$ cat config.mk
export PLATFORM = asap7
export DESIGN_NAME = cache_ctrl
export DESIGN_NICKNAME = d
export VERILOG_FILES = /design/src/rtl/cache_ctrl.sv
export SDC_FILE = /design/constraint.sdc
export NUM_CORES = 1
export LEC_CHECK = 0
export BUFFER_PORTS_ARGS = -buffer_cell BUFx2_ASAP7_75t_R
export CORE_MARGIN = 2.5
export CORE_UTILIZATION = 53
export CORNER = WC
export CTS_CLUSTER_DIAMETER = 30
export DETAILED_ROUTE_END_ITERATION = 16
export PLACE_DENSITY = 0.81
export SLEW_MARGIN = 5
export SYNTH_ARGS = -nofsm -noshare
export SYNTH_HDL_FRONTEND = slang
export SYNTH_SLANG_ARGS = --single-unit
$ cat constraint.sdc
# times in ps, capacitances in fF
create_clock -name CLK -period 635 [get_ports CLK]
set_clock_uncertainty 10 [all_clocks]
set_input_delay 0 -clock CLK [delete_from_list [all_inputs] [get_ports CLK]]
set_output_delay 0 -clock CLK [all_outputs]
set_load 2 [all_outputs]
$ cat src/rtl/cache_ctrl.sv
// Sequencing controller in front of a 32-entry shift-in lookup cache.
// Loads resolve through the lookup or main memory; stores write through and refresh the lookup.
module cache_ctrl #(
  parameter int unsigned TIMEOUT = 255
) (
  input  logic        CLK,
  input  logic        RST,
  input  logic        REQ,
  input  logic        WREN,
  input  logic [31:0] ADDR,
  input  logic [31:0] WDATA,
  output logic [31:0] RDATA,
  output logic        DONE,
  output logic        ERR,
  output logic        BUSY,
  output logic [31:0] LK_ADDR,
  output logic [31:0] LK_DIN,
  output logic        LK_WE,
  input  logic [31:0] LK_DOUT,
  input  logic        LK_FOUND,
  output logic [31:0] MEM_ADDR,
  output logic [31:0] MEM_WDATA,
  output logic        MEM_RE,
  output logic        MEM_WE,
  input  logic [31:0] MEM_RDATA,
  input  logic        MEM_ACK,
  output logic [31:0] HIT_CNT,
  output logic [31:0] MISS_CNT
);

  localparam logic [1:0] S_IDLE   = 2'd0;
  localparam logic [1:0] S_LOOKUP = 2'd1;
  localparam logic [1:0] S_MEM    = 2'd2;
  localparam logic [1:0] S_FILL   = 2'd3;

  localparam int CW = $clog2(TIMEOUT + 1);

  logic [1:0]    state_q, state_d;
  logic [31:0]   addr_q, addr_d;
  logic [31:0]   data_q, data_d;
  logic [31:0]   fill_q, fill_d;
  logic [31:0]   rdata_q, rdata_d;
  logic [31:0]   hit_q, hit_d;
  logic [31:0]   miss_q, miss_d;
  logic          wren_q, wren_d;
  logic          done_q, done_d;
  logic          err_q, err_d;
  logic [CW-1:0] wait_q, wait_d;

  // Next-state logic; DONE/ERR are registered so they appear in the following IDLE cycle.
  always_comb begin
    state_d = state_q;
    addr_d  = addr_q;
    data_d  = data_q;
    fill_d  = fill_q;
    rdata_d = rdata_q;
    hit_d   = hit_q;
    miss_d  = miss_q;
    wren_d  = wren_q;
    wait_d  = wait_q;
    done_d  = 1'b0;
    err_d   = 1'b0;
    case (state_q)
      S_IDLE: begin
        if (REQ) begin
          addr_d  = ADDR;
          data_d  = WDATA;
          wren_d  = WREN;
          state_d = S_LOOKUP;
        end
      end
      S_LOOKUP: begin
        wait_d = '0;
        if (!wren_q && LK_FOUND) begin
          rdata_d = LK_DOUT;
          if (hit_q != 32'hFFFF_FFFF) hit_d = hit_q + 32'd1;
          done_d  = 1'b1;
          state_d = S_IDLE;
        end else begin
          if (!wren_q && miss_q != 32'hFFFF_FFFF) miss_d = miss_q + 32'd1;
          state_d = S_MEM;
        end
      end
      S_MEM: begin
        if (MEM_ACK) begin
          if (!wren_q) begin
            rdata_d = MEM_RDATA;
            fill_d  = MEM_RDATA;
          end else begin
            fill_d  = data_q;
          end
          state_d = S_FILL;
        end else if (wait_q == CW'(TIMEOUT - 1)) begin
          done_d  = 1'b1;
          err_d   = 1'b1;
          state_d = S_IDLE;
        end else begin
          wait_d = wait_q + 1'b1;
        end
      end
      S_FILL: begin
        done_d  = 1'b1;
        state_d = S_IDLE;
      end
      default: state_d = S_IDLE;
    endcase
  end

  always_ff @(posedge CLK) begin
    if (RST) begin
      state_q <= S_IDLE;
      addr_q  <= '0;
      data_q  <= '0;
      fill_q  <= '0;
      rdata_q <= '0;
      hit_q   <= '0;
      miss_q  <= '0;
      wren_q  <= 1'b0;
      wait_q  <= '0;
      done_q  <= 1'b0;
      err_q   <= 1'b0;
    end else begin
      state_q <= state_d;
      addr_q  <= addr_d;
      data_q  <= data_d;
      fill_q  <= fill_d;
      rdata_q <= rdata_d;
      hit_q   <= hit_d;
      miss_q  <= miss_d;
      wren_q  <= wren_d;
      wait_q  <= wait_d;
      done_q  <= done_d;
      err_q   <= err_d;
    end
  end

  // Memory requests are levels derived from state, so a timeout or reset drops them at once.
  assign RDATA     = rdata_q;
  assign DONE      = done_q;
  assign ERR       = err_q;
  assign BUSY      = (state_q != S_IDLE);
  assign LK_ADDR   = addr_q;
  assign LK_DIN    = fill_q;
  assign LK_WE     = (state_q == S_FILL);
  assign MEM_ADDR  = addr_q;
  assign MEM_WDATA = data_q;
  assign MEM_RE    = (state_q == S_MEM) && !wren_q;
  assign MEM_WE    = (state_q == S_MEM) && wren_q;
  assign HIT_CNT   = hit_q;
  assign MISS_CNT  = miss_q;

endmodule

$ cat asap7_excerpts/config.mk
# From asap7/config.mk (excerpt)
# A value set with ?= is a default, which the design's own settings replace.
export DONT_USE_CELLS          = *x1p*_ASAP7* *xp*_ASAP7*
export DONT_USE_CELLS          += SDF* ICG*
export IO_PLACER_H             ?= M4
export IO_PLACER_V             ?= M5
export PLACE_DENSITY ?= 0.60
export MIN_ROUTING_LAYER       ?= M2
export MIN_CLK_ROUTING_LAYER   ?= M4
export MAX_ROUTING_LAYER       ?= M7
$ cat asap7_excerpts/tech.lef
# From asap7/lef/asap7_tech_1x_201209.lef (excerpt)
LAYER M2
  TYPE ROUTING ;
  DIRECTION HORIZONTAL ;
  WIDTH 0.018 ;
  PITCH 0.045 0.036 ;
END M2
LAYER M3
  TYPE ROUTING ;
  DIRECTION VERTICAL ;
  PITCH 0.036 ;
  WIDTH 0.018 ;
END M3
LAYER M4
  TYPE ROUTING ;
  DIRECTION HORIZONTAL ;
  PITCH 0.048 ;
  WIDTH 0.024 ;
END M4
LAYER M5
  TYPE ROUTING ;
  DIRECTION VERTICAL ;
  PITCH 0.048 ;
  WIDTH 0.024 ;
END M5
LAYER M6
  TYPE ROUTING ;
  DIRECTION HORIZONTAL ;
  PITCH 0.064 ;
  WIDTH 0.032 ;
END M6
LAYER M7
  TYPE ROUTING ;
  DIRECTION VERTICAL ;
  PITCH 0.064 ;
  WIDTH 0.032 ;
  TYPE ROUTING ;
  DIRECTION VERTICAL ;
END M7
# From asap7/lef/asap7sc7p5t_28_R_1x_220121a.lef (excerpt)
SITE asap7sc7p5t
  CLASS CORE ;
  SIZE 0.054 BY 0.270 ;
END asap7sc7p5t
$ cat asap7_excerpts/setRC.tcl
# From asap7/setRC.tcl (excerpt)
# Resistance in kohm and capacitance in fF, per um of wire. Final timing uses extracted values instead.
set_layer_rc -layer M2 -resistance 4.62311E-02 -capacitance 1.84542E-01
set_layer_rc -layer M3 -resistance 3.63251E-02 -capacitance 1.53955E-01
set_layer_rc -layer M4 -resistance 2.03083E-02 -capacitance 1.89434E-01
set_layer_rc -layer M5 -resistance 1.93005E-02 -capacitance 1.71593E-01
set_layer_rc -layer M6 -resistance 1.18619E-02 -capacitance 1.76146E-01
set_layer_rc -layer M7 -resistance 1.25311E-02 -capacitance 1.47030E-01
set_wire_rc -signal -resistance 3.23151E-02 -capacitance 1.73323E-01
set_wire_rc -clock -resistance 5.13971E-02 -capacitance 1.44549E-01
$ cat asap7_excerpts/cells.lib
/* An excerpt, not the whole library; the values are those that the flow read. It holds, for a
   selection of cell families, the type with the most total area after synthesis (run 1). It also
   covers part of the worst setup path after synthesis (run 1). Some of that path's arcs have their
   delay table, with only the index points near the path's slews and loads. Where several tables fit
   an arc's edges, the slowest sets its delay; tables that set no delay on this path are left out.
   All files have the units and conditions of the first. Everything else is left out. */
/* asap7/lib/NLDM/asap7sc7p5t_AO_RVT_SS_nldm_211120.lib.gz */
library (asap7sc7p5t_AO_RVT_SS_nldm_211120) {
  delay_model : table_lookup;
  capacitive_load_unit (1,ff);
  leakage_power_unit : "1pW";
  time_unit : "1ps";
  voltage_unit : "1V";
  nom_temperature : 100;
  nom_voltage : 0.63;
  operating_conditions (PVT_0P63V_100C) {
    process : 1;
    temperature : 100;
    voltage : 0.63;
  }
  lu_table_template (delay_template_7x7_x1) {
    variable_1 : input_net_transition;
    variable_2 : total_output_net_capacitance;
  }
  cell (AO21x1_ASAP7_75t_R) {
    area : 0.08748;
    pin (Y) {
      direction : output;
      function : "(A1 * A2) + (B)";
      timing () {
        related_pin : "A2";
        timing_sense : positive_unate;
        timing_type : combinational;
        cell_fall (delay_template_7x7_x1) {
          index_1 ("20, 40");
          index_2 ("0.72, 1.44, 2.88");
          values ( \
            "32.7014, 37.2763, 45.1823", \
            "38.4522, 42.9665, 50.8931" \
          );
        }
      }
    }
    pin (A1) {
      direction : input;
      capacitance : 0.514506;
    }
    pin (A2) {
      direction : input;
      capacitance : 0.528252;
    }
    pin (B) {
      direction : input;
      capacitance : 0.529141;
    }
  }
}
/* asap7/lib/NLDM/asap7sc7p5t_INVBUF_RVT_SS_nldm_220122.lib.gz */
library (asap7sc7p5t_INVBUF_RVT_SS_nldm_211120) {
  lu_table_template (delay_template_7x7_x1) {
    variable_1 : input_net_transition;
    variable_2 : total_output_net_capacitance;
  }
  cell (BUFx2_ASAP7_75t_R) {
    area : 0.0729;
    leakage_power () {
      value : 1885.9;
    }
    pin (Y) {
      direction : output;
      function : "A";
    }
    pin (A) {
      direction : input;
      capacitance : 0.5065;
    }
  }
  cell (BUFx6f_ASAP7_75t_R) {
    area : 0.1458;
    pin (Y) {
      direction : output;
      function : "A";
      timing () {
        related_pin : "A";
        timing_sense : positive_unate;
        timing_type : combinational;
        cell_fall (delay_template_7x7_x1) {
          index_1 ("10, 20, 40");
          index_2 ("2.88, 5.76, 11.52");
          values ( \
            "25.3251, 28.6431, 34.2268", \
            "28.8082, 32.1925, 37.8381", \
            "35.6888, 39.0962, 44.7122" \
          );
        }
      }
    }
    pin (A) {
      direction : input;
      capacitance : 1.11924;
    }
  }
  cell (INVx1_ASAP7_75t_R) {
    area : 0.04374;
    leakage_power () {
      value : 707.158;
    }
    pin (Y) {
      direction : output;
      function : "!A";
    }
    pin (A) {
      direction : input;
      capacitance : 0.578766;
    }
  }
}
/* asap7/lib/NLDM/asap7sc7p5t_OA_RVT_SS_nldm_211120.lib.gz */
library (asap7sc7p5t_OA_RVT_SS_nldm_211120) {
  lu_table_template (delay_template_7x7_x1) {
    variable_1 : input_net_transition;
    variable_2 : total_output_net_capacitance;
  }
  cell (OA211x2_ASAP7_75t_R) {
    area : 0.11664;
    leakage_power () {
      value : 2244.72;
    }
    pin (Y) {
      direction : output;
      function : "(A1 * B * C) + (A2 * B * C)";
      timing () {
        related_pin : "B";
        timing_sense : positive_unate;
        timing_type : combinational;
        when : "(A1 * A2 * C)";
        cell_fall (delay_template_7x7_x1) {
          index_1 ("10, 20");
          index_2 ("1.44, 2.88");
          values ( \
            "54.3689, 60.5942", \
            "57.5715, 63.7942" \
          );
        }
      }
    }
    pin (A1) {
      direction : input;
      capacitance : 0.452518;
    }
    pin (A2) {
      direction : input;
      capacitance : 0.481403;
    }
    pin (B) {
      direction : input;
      capacitance : 0.364942;
    }
    pin (C) {
      direction : input;
      capacitance : 0.375156;
    }
  }
}
/* asap7/lib/NLDM/asap7sc7p5t_SEQ_RVT_SS_nldm_220123.lib */
library (asap7sc7p5t_SEQ_RVT_SS_nldm_220123) {
  lu_table_template (delay_template_7x7) {
    variable_1 : input_net_transition;
    variable_2 : total_output_net_capacitance;
  }
  cell (DFFHQNx1_ASAP7_75t_R) {
    area : 0.2916;
    leakage_power () {
      value : 3148.24;
    }
    pin (QN) {
      direction : output;
      function : "IQN";
      timing () {
        related_pin : "CLK";
        timing_sense : non_unate;
        timing_type : rising_edge;
        cell_fall (delay_template_7x7) {
          index_1 ("5, 10");
          index_2 ("2.88, 5.76");
          values ( \
            "90.3294, 109.369", \
            "92.1511, 111.196" \
          );
        }
      }
    }
    pin (CLK) {
      direction : input;
      capacitance : 0.446638;
    }
    pin (D) {
      direction : input;
      capacitance : 0.524726;
    }
    ff (IQN,IQNN) {
      clocked_on : "CLK";
      next_state : "!D";
    }
  }
}
/* asap7/lib/NLDM/asap7sc7p5t_SIMPLE_RVT_SS_nldm_211120.lib.gz */
library (asap7sc7p5t_SIMPLE_RVT_SS_nldm_211120) {
  lu_table_template (delay_template_7x7_x1) {
    variable_1 : input_net_transition;
    variable_2 : total_output_net_capacitance;
  }
  cell (NAND2x1_ASAP7_75t_R) {
    area : 0.08748;
    leakage_power () {
      value : 1019.9;
    }
    pin (Y) {
      direction : output;
      function : "(!A) + (!B)";
    }
    pin (A) {
      direction : input;
      capacitance : 0.924899;
    }
    pin (B) {
      direction : input;
      capacitance : 0.924444;
    }
  }
  cell (OR4x2_ASAP7_75t_R) {
    area : 0.11664;
    pin (Y) {
      direction : output;
      function : "(A) + (B) + (C) + (D)";
      timing () {
        related_pin : "A";
        timing_sense : positive_unate;
        timing_type : combinational;
        cell_fall (delay_template_7x7_x1) {
          index_1 ("40, 80");
          index_2 ("2.88, 5.76");
          values ( \
            "78.1117, 89.5411", \
            "89.0132, 100.281" \
          );
        }
      }
    }
    pin (A) {
      direction : input;
      capacitance : 0.552405;
    }
    pin (B) {
      direction : input;
      capacitance : 0.507768;
    }
    pin (C) {
      direction : input;
      capacitance : 0.505396;
    }
    pin (D) {
      direction : input;
      capacitance : 0.523285;
    }
  }
}
# After elaboration in Yosys (flattened, before gate mapping)

Cells that the tools add are included.

Divide/modulo/power cells: 0
Reductions and logical operators: 16
Eq/ne operators: 13
$lt $le $gt $ge: 0
Multipliers: 0
Add/sub/neg operators: 3
Shift operators: 0
Muxes and demuxes: 17
Bitwise operators: 2

Operator list:

| kind                    | count |
|---|---|
| $mux W32                | 4 |
| $add A32 B1 Y32 const B | 2 |
| $ne A32 B32 Y1 const B  | 2 |
| $pmux W32 S2            | 1 |
| $mux W8                 | 2 |
| $pmux W8 S2             | 1 |
| $ne A2 B2 Y1 const B    | 6 |
| $reduce_and A3 Y1       | 3 |
| $add A8 B1 Y8 const B   | 1 |
| $eq A8 B8 Y1 const B    | 1 |
| $mux W2                 | 4 |
| $pmux W2 S4             | 1 |
| $reduce_and A2 Y1       | 3 |
| $eq A2 B2 Y1 const B    | 2 |
| $logic_and A1 B1 Y1     | 4 |
| $reduce_and A4 Y1       | 1 |
| $reduce_bool A2 Y1      | 2 |
| $mux W1                 | 3 |
| $ne A3 B3 Y1 const B    | 1 |
| $pmux W1 S3             | 1 |
| $eq A2 B1 Y1 const B    | 1 |
| $logic_not A2 Y1        | 1 |
| $not A1 Y1              | 2 |
| $reduce_or A2 Y1        | 1 |
| $logic_not A1 Y1        | 1 |

Memories: 0
Latch bits: 0
Logic and storage cells: 62
ROM bits: 0
RAM bits: 0
Flip-flop bits (word level): 205
Output and inout bits: 230

# Depth between registers and ports, before layout

Gate-level depths: netlist (run 1).

Depth in word-level cells: 4
Gate-level depth with buffers: 10
Depth with buffers taken out: 6

# Worst setup path after synthesis (run 1)

Ideal clock, no wire load.

Kind: register -> register
Start point: reg miss_q[21] (netlist: MISS_CNT[21])
End point: reg miss_q[25] (netlist: MISS_CNT[25])
Period minus slack after synthesis: 521.8 ps
Required time: 617.1 ps
Path buffers: 2
Arrival: 503.8 ps
Stages on the path, launching flop included: 9
Setup time: 7.9 ps
Setup slack: 113.2 ps
Cells stage by stage: DFFHQNx1 > OR4x2 > OR4x1 > OR4x1 > BUFx6f > AND2x4 > AO21x1 > OA211x2 > BUFx6f

Word-level cells in the longest chain between the ends: 3
Elaborated cells between the ends (all ways): 4

Ends and longest elaborated chain:

| element                                                 | line | text |
|---|---|---|
| start: declaration                                      | 44   | `logic [31:0] miss_q, miss_d;` |
| start signal: assignment                                | 129  | `miss_q <= miss_d;` |
| branches (longest 3 deep; another with $add A32 B1 Y32) | --   |  |

Parallel ways; which one is timed is not known.
A chain may end at the register's enable or synchronous reset.

# Worst setup path after layout (run 1)

Start point: reg state_q[0]
End point: reg fill_q[10] (netlist: LK_DIN[10])

Word-level cells in the longest chain between the ends: 2

Ends and longest elaborated chain:

| element                            | line | text |
|---|---|---|
| start: declaration                 | 38   | `logic [1:0] state_q, state_d;` |
| start signal: assignment           | 123  | `state_q <= state_d;` |
| $eq A2 B2 Y1                       | 63   | `case (state_q)` |
| $reduce_and A2 Y1 (no source line) | --   |  |
| end signal: assignment             | 126  | `fill_q <= fill_d;` |
| end: declaration                   | 41   | `logic [31:0] fill_q, fill_d;` |

Every way passes these cells.

# The excerpt's cells in the synthesized netlist (run 1)

Cells by type:

| cell type        | count | total area (um^2) |
|---|---|---|
| DFFHQNx1         | 205   | 59.778 |
| OA211x2          | 145   | 16.913 |
| BUFx2            | 213   | 15.528 |
| NAND2x1          | 144   | 12.597 |
| INVx1            | 212   | 9.273 |
| AO21x1           | 52    | 4.549 |
| BUFx6f           | 4     | 0.583 |
| OR4x2            | 4     | 0.467 |
| other types (25) | 289   | 32.528 |
| total            | 1268  | 152.215 |

# Slew, load and delay along the worst setup path after synthesis (run 1)

Ideal clock, no wire load.

Kind: register -> register
Clock arrival at the launching flip-flop: 0.0 ps

Arcs:

| cell type | arc       | edges        | input slew (ps) | load capacitance (fF) | cell delay (ps) | arrival at the output (ps) |
|---|---|---|---|---|---|---|
| DFFHQNx1  | CLK -> QN | rise -> fall | 0.0             | 3.52                  | 92.7            | 92.7 |
| OR4x2     | A -> Y    | fall -> fall | 60.9            | 3.58                  | 86.5            | 179.3 |
| OR4x1     | D -> Y    | fall -> fall | 39.8            | 2.42                  | 76.0            | 255.3 |
| OR4x1     | A -> Y    | fall -> fall | 39.6            | 1.12                  | 60.6            | 315.9 |
| BUFx6f    | A -> Y    | fall -> fall | 26.6            | 6.31                  | 35.0            | 351.0 |
| AND2x4    | A -> Y    | fall -> fall | 18.1            | 7.39                  | 40.1            | 391.0 |
| AO21x1    | A2 -> Y   | fall -> fall | 25.9            | 0.36                  | 32.1            | 423.1 |
| OA211x2   | B -> Y    | fall -> fall | 12.3            | 1.12                  | 53.7            | 476.8 |
| BUFx6f    | A -> Y    | fall -> fall | 22.9            | 0.52                  | 27.0            | 503.8 |

Arrival: 503.8 ps
Required time: 617.1 ps
Setup slack: 113.2 ps

==> reports/results.ini, run 1 <==
[clock_tree]
tritoncts=built
insertion_delay_ps=142
path_clk_slew_ps=25
clock-root-buffer=BUFx4
cts_max_path_buffers=3
h-tree-depth=1
cts-buffers-inserted=26
tritoncts_num_sinks=205

[sta]
slew_viol_final=0
timing_worst_slew_pin_value_ps=224.1
timing.final.crit_period_ps=595.4
timing_hold_violations_final=0
clock.fmax_mhz=1680
timing.slew.headroom=0.2998
setup_tns_ps=0
timing.final.crit_share=0.9376
setup_viol=0
grt_setup_unrepaired=false

[setup_path]
critical_path_peak_fanout=17
critical_path_cell_count=7
critical-path-slowest-cell=DFFHQNx2
critical_path.top_delay_family=buffers and inverters
crit_path_end=LK_DIN[10]
r2r_start=state_q[0]
setup.worst_path.start_class=flop
reg2reg_to=LK_DIN[10]
r2r_slack_ps=40
crit_path_frequent_cell=BUFx2
critical_path.startpoint=state_q[0]
setup.worst_path.end_class=flop
worst-endpoint-arrival_ps=703
reg2reg_depth=7
timing.critical_path.cells=BUFx2 > AND3x1 > BUFx2 > OA211x2 > BUFx2 > AOI211x1 > BUFx2
buf_inv_on_cp=4
setup.worst_path.class=reg -> reg
highest_cell_delay_on_the_worst_timing_path_ps=126
required_ps=743

[global_route]
grt_usage=0.1149
first_global_vias=12440
gr-total-overflow=0
grt_first_pass_wirelength_mm=7.083
grt_max_degree=67

[yosys]
seq_area_frac_synth=0.3927
postSynthNetCount=1402
post_synth_main_area_contributors=DFFHQNx1 39%, OA211x2 11%, BUFx2 10%
synth_largest_type_area_fraction=0.3927
syn_area_per_cell_sq_um=0.1200
syn-instance-count=1268
yosys_warnings=1
syn-cell-area_sq_um=152.2
synth.largest_area_cell=DFFHQNx1
synth_cell_type_count=33
synth_seq_cells=205

[floorplanning]
initial_utilization=0.5380
dieWidth_microns=21.95
die_area_sq_um=481.6
num_io_pins=364
core_region_area_sq_um=282.9
placement_rows=62
dieHeight_microns=21.95

[run_status]
status=finished, final reports clean

[finish]
ff_latch_area_sq_um=59.82
layoutNonFillerInstCount=2218
multi_input_comb_area_sq_um=66.79
nFillCells=1053
drive_above_1_share=0.6065
finish.net_count=2208
syn2layout_area_growth_pct=43.99
most-common-layout-cells=1003 x BUFx2, 210 x INVx1, 203 x DFFHQNx1, 145 x OA211x2, 144 x NAND2x1
layout.cells.most_common=BUFx2
insertedDiodeCount=0

[placement]
routabilityCongestion=0.5729
detailed_place_hpwl_mm=3.202
port_buffers=363
place.detailed.instances=1553

[drt]
drt_iter0_markers=403
detail_route.drc_violations=0
dr_wl_m3_mm=2.911
dr_vias=15810
viasPerCell=7.130
drt-pass1-iter-count=4
ant_nets=0
drt-wirelength-per-cell_microns=2.719
detailroute.wirelength.m4_microns=965
route.final.wire_length_mm=6.030
m2Wirelength_mm=1.688

[flow_run]
cap_violations=0

[min_path]
holdPathStages=6
timing.hold.worst.class=in -> reg

[power]
cellPowerDensity_nw_per_um2=3480
leakage_nw=3041
peakVddDrop_mv=1.758

per-layer routing:
metal | up-vias | share of wire | track usage
M1 | 5653 | - | -
M4 | 369 | 0.16 | 0.06826
M6 | 4 | 0 | 0
M3 | 1738 | 0.48 | 0.2317
M5 | 4 | 0.075 | 0.04028
M2 | 8046 | 0.28 | 0.2211
M7 | - | 0.0018 | 0
report_power, final:
group	internal, mW	switching, mW
combinational	0.0911	0.0815
sequential	0.320	0.0129
clock	0.140	0.114
worst min-delay path: stages:
cell and delay [ps]:
BUFx2 19, BUFx2 23, BUFx2 23, AO21x1 25, BUFx2 25, OA211x2 36
worst min-delay path by stage:
stage	start	to	slack [ps]
global route	LK_DOUT[13]	RDATA[13]	-2
global placement	MEM_ACK	ERR	45
finish	LK_DOUT[13]	RDATA[13]	5
detailed placement	MEM_ACK	ERR	46
CTS	MEM_RDATA[4]	LK_DIN[4]	-84
floorplan	MEM_ACK	ERR	0.8
kinds of logic (layout without fill, tap and decap cells):
logic type | Yosys count | in the layout | synth area share
xor+xnor | 17 | 17 | 0.01791
compound gates | 266 | 266 | 0.2084
simple gates | 348 | 348 | 0.2124
buf+inv | 432 | 1258 | 0.1686
flops | 205 | 205 | 0.3927
flip-flops by register name, indices dropped and copies added, names as in the netlist:
| signal | count |
|---|---|
| MISS_CNT | 32 |
| wait_q | 8 |
| RDATA | 32 |
| DONE | 1 |
| MEM_WDATA | 32 |
| HIT_CNT | 32 |
| wren_q | 1 |
| LK_ADDR | 32 |
| ERR | 1 |
| state_q | 2 |
| LK_DIN | 32 |
cells in the mapped netlist:
library cell,instances
OA21x2,9
XNOR2x2,17
INVx1,212
BUFx3,2
NAND2x1,144
AOI221x1,1
OAI21x1,12
BUFx4,1
OR4x2,4
BUFx2,213
OR3x1,24
NOR3x1,10
AOI21x1,8
OR4x1,24
OR2x4,1
OA211x2,145
AO21x1,52
DFFHQNx1,205
AND2x4,1
AOI211x1,36
NAND2x2,1
AND5x1,1
BUFx6f,4
AND4x2,4
OA31x2,1
OR5x1,7
AND2x2,24
NOR2x1,19
OR2x2,12
AND3x1,67
AND4x1,3
NAND3x1,2
AO221x1,2
cell type report:
cell class | instances | share of cell area
well taps | 124 | 0.01650
multi-input cells | 631 | 0.3047
repair buffers | 998 | 0.3341
clock inverters | 1 | 0.0003326
flip-flops and latches | 205 | 0.2729
inverters | 212 | 0.04257
clock buffers | 47 | 0.02880
per-stage QoR:
stage / hold slack (ps) / power (mW) / setup slack (ps) / instance area, sq um / utilization
after floorplan: 0.8352 / 0.4271 / 113.2 / 152.2 / -
after global placement: 45.13 / 0.4507 / 88.30 / 167.8 / 0.5931
after detailed placement: 45.50 / 0.4519 / 86.16 / 167.8 / 0.5931
after CTS: -84.37 / 0.7197 / 71.91 / 197.7 / 0.6989
after global routing: -2.102 / 0.7768 / 35.24 / 219.2 / 0.7747
final: 4.651 / 0.7628 / 39.63 / 219.2 / 0.7747
what timing repair did:
item,in CTS,in global routing
hold buffers,323,294
gates resized for setup,0,0
setup buffers,0,0
endpoints found under the hold margin,152,134
(Power assumes the default switching activity.)
==> run 2: changes to the inputs <==
--- a/config.mk
+++ b/config.mk
@@ -7,11 +7,11 @@
 export LEC_CHECK = 0
 export BUFFER_PORTS_ARGS = -buffer_cell BUFx2_ASAP7_75t_R
 export CORE_MARGIN = 2.5
-export CORE_UTILIZATION = 53
+export CORE_UTILIZATION = 48
 export CORNER = WC
 export CTS_CLUSTER_DIAMETER = 30
 export DETAILED_ROUTE_END_ITERATION = 16
-export PLACE_DENSITY = 0.81
+export PLACE_DENSITY = 0.78
 export SLEW_MARGIN = 5
 export SYNTH_ARGS = -nofsm -noshare
 export SYNTH_HDL_FRONTEND = slang
==> constraint.sdc (replaced) <==
# times in ps, capacitances in fF
create_clock -name CLK -period 540 [get_ports CLK]
set_clock_uncertainty 10 [all_clocks]
set_input_delay 0 -clock CLK [delete_from_list [all_inputs] [get_ports CLK]]
set_output_delay 0 -clock CLK [all_outputs]
set_load 2 [all_outputs]
==> run 2 against run 1 <==
  * The run now ends with setup timing unresolved
  * Sequential power rose by 17%
  * Die area rose by 8.0%
  * Hold slack improved by 4.5 ps
  * Combinational power rose by 17%
  * Critical path type unchanged
  * Critical endpoint is now RDATA[24]
  * Largest power group unchanged
  * Highest routed layer unchanged
==> reports/results.ini, run 2 (synthesis gave the netlist of run 1 again) <==
[setup_path]
critical_path_peak_fanout=16
critical_path_cell_count=7
r2r_start=state_q[1]
setup.worst_path.end_class=flop
worst-endpoint-arrival_ps=656
critical_path.top_delay_family=compound AO/OA/AOI/OAI gates
timing.critical_path.cells=INVx2 > OR3x1 > AO21x2 > BUFx6f > NAND2x1 > OA211x2 > BUFx2
setup.worst_path.class=reg -> reg
r2r_slack_ps=-2
buf_inv_on_cp=3
highest_cell_delay_on_the_worst_timing_path_ps=118
reg2reg_to=RDATA[24]
critical-path-slowest-cell=DFFHQNx1
reg2reg_depth=7
setup.worst_path.start_class=flop
required_ps=654
critical_path.startpoint=state_q[1]

[placement]
port_buffers=363
place.detailed.instances=1594
routabilityCongestion=0.5924
pre_cts_slack_ps=26.63
detailed_place_hpwl_mm=3.325

[min_path]
timing.hold.worst.class=in -> reg
worst_hold_startpoint=WDATA[9]
whs_endpoint=MEM_WDATA[9]
holdPathStages=6

[clock_tree]
cts_max_path_buffers=3
post-cts-setup-buffers=0
tritoncts=built
clock-root-buffer=BUFx4
cts-buffers-inserted=26
path_clk_slew_ps=23
insertion_delay_ps=142
tritoncts_num_sinks=205
h-tree-depth=1

[power]
net-switching-power_mw=0.2436
sw_frac_of_total=0.2672
peakVddDrop_mv=1.561
p_comb_frac=0.224
leakage_nw=3060
intPower_mw=0.6650
cellPowerDensity_nw_per_um2=4120
power.share.sequential=0.430
power_frac_clock=0.346

[drt]
route.final.wire_length_mm=5.907
ant_nets=0
viasPerCell=6.972
dr_vias=15600
detailroute.wirelength.m4_microns=887
dr_wl_m3_mm=2.908
drt_iter0_markers=298
detail_route.drc_violations=0
m2Wirelength_mm=1.701
drt-pass1-iter-count=4
drt-wirelength-per-cell_microns=2.639

[floorplanning]
placement_rows=65
dieHeight_microns=22.81
num_io_pins=364
dieWidth_microns=22.81
die_area_sq_um=520.2
core_region_area_sq_um=311.8
initial_utilization=0.4882

[sta]
slew_viol_final=0
timing.final.crit_period_ps=542.4
clock.fmax_mhz=1844
timing_hold_violations_final=0
setup_viol=1
final.setup.worst_slack_ps=-2.432
timing.slew.headroom=0.2399
setup_tns_ps=-2.432
timing_worst_slew_pin_value_ps=243.2
timing.final.crit_share=1.005

[finish]
finish.net_count=2224
layoutNonFillerInstCount=2238
most-common-layout-cells=1006 x BUFx2, 210 x INVx1, 203 x DFFHQNx1, 145 x OA211x2, 144 x NAND2x1
layout.cells.most_common=BUFx2
drive_above_1_share=0.6091
final_util=0.7097
insertedDiodeCount=0
syn2layout_area_growth_pct=45.36

[flow_run]
cap_violations=0

[global_route]
grt_first_pass_wirelength_mm=7.102
gr-total-overflow=0
grt_usage=0.1052
first_global_vias=12640
grt_max_degree=67

[run_status]
violated_checks=setup timing
status=finished, violations left

-- run 2: worst max path at each step --
stage                         endpoint  slack [ps]
after global routing         RDATA[23]          -7
after detailed placement  MISS_CNT[21]          27
after floorplan           MISS_CNT[25]          18
final                        RDATA[24]          -2
after CTS                       MEM_RE           2
after global placement    MISS_CNT[21]          31
-- run 2: layout make-up --
| class | instances | area, sq um |
|---|---|---|
| repair buffers | 1014 | 74.72 |
| clock buffers | 45 | 6.707 |
| multi-input cells | 631 | 66.79 |
| well taps | 130 | 3.791 |
| fillers | 1165 | 90.53 |
| clock inverters | 1 | 0.1021 |
| flip-flops and latches | 205 | 59.82 |
| inverters | 212 | 9.331 |
-- run 2: worst register-to-register path: stages (launching register included) --
cell and delay (ps):
DFFHQNx1 118, INVx2 45, OR3x1 85, AO21x2 95, BUFx6f 61, NAND2x1 30, OA211x2 48, BUFx2 32
-- run 2: power groups by stage --
stage | Combinational, mW | Clock (mW) | Sequential (mW)
after detailed placement | 0.131 | 0 | 0.402
after global placement | 0.130 | 0 | 0.402
final | 0.204 | 0.316 | 0.392
after global routing | 0.211 | 0.327 | 0.392
after floorplan | 0.103 | 0 | 0.399
after CTS | 0.166 | 0.311 | 0.390
-- run 2: what timing repair did --
action | 4_1_cts | 5_1_grt
endpoints found under the setup margin | 0 | 1
hold endpoints to repair | 159 | 105
gates resized for setup | 0 | 1
hold buffers | 329 | 269
-- run 2: stage by stage --
step	total power, mW	hold slack, ps	instance area, sq um
2_1_floorplan	0.5019	0.8352	152.2
3_3_place_gp	0.5312	44.88	170.8
3_5_place_dp	0.5323	46.13	170.8
5_1_grt	0.9298	2.521	221.3
4_1_cts	0.8667	-86.07	201.6
6_report	0.9117	9.199	221.3
-- run 2: layer usage --
metal,global-route usage,up-vias,share of wire
M7,0.001496,-,0.0014
M6,0,4,0
M5,0.04130,4,0.068
M4,0.06003,312,0.15
M3,0.2055,1591,0.49
M2,0.2070,8010,0.29
M1,-,5683,-
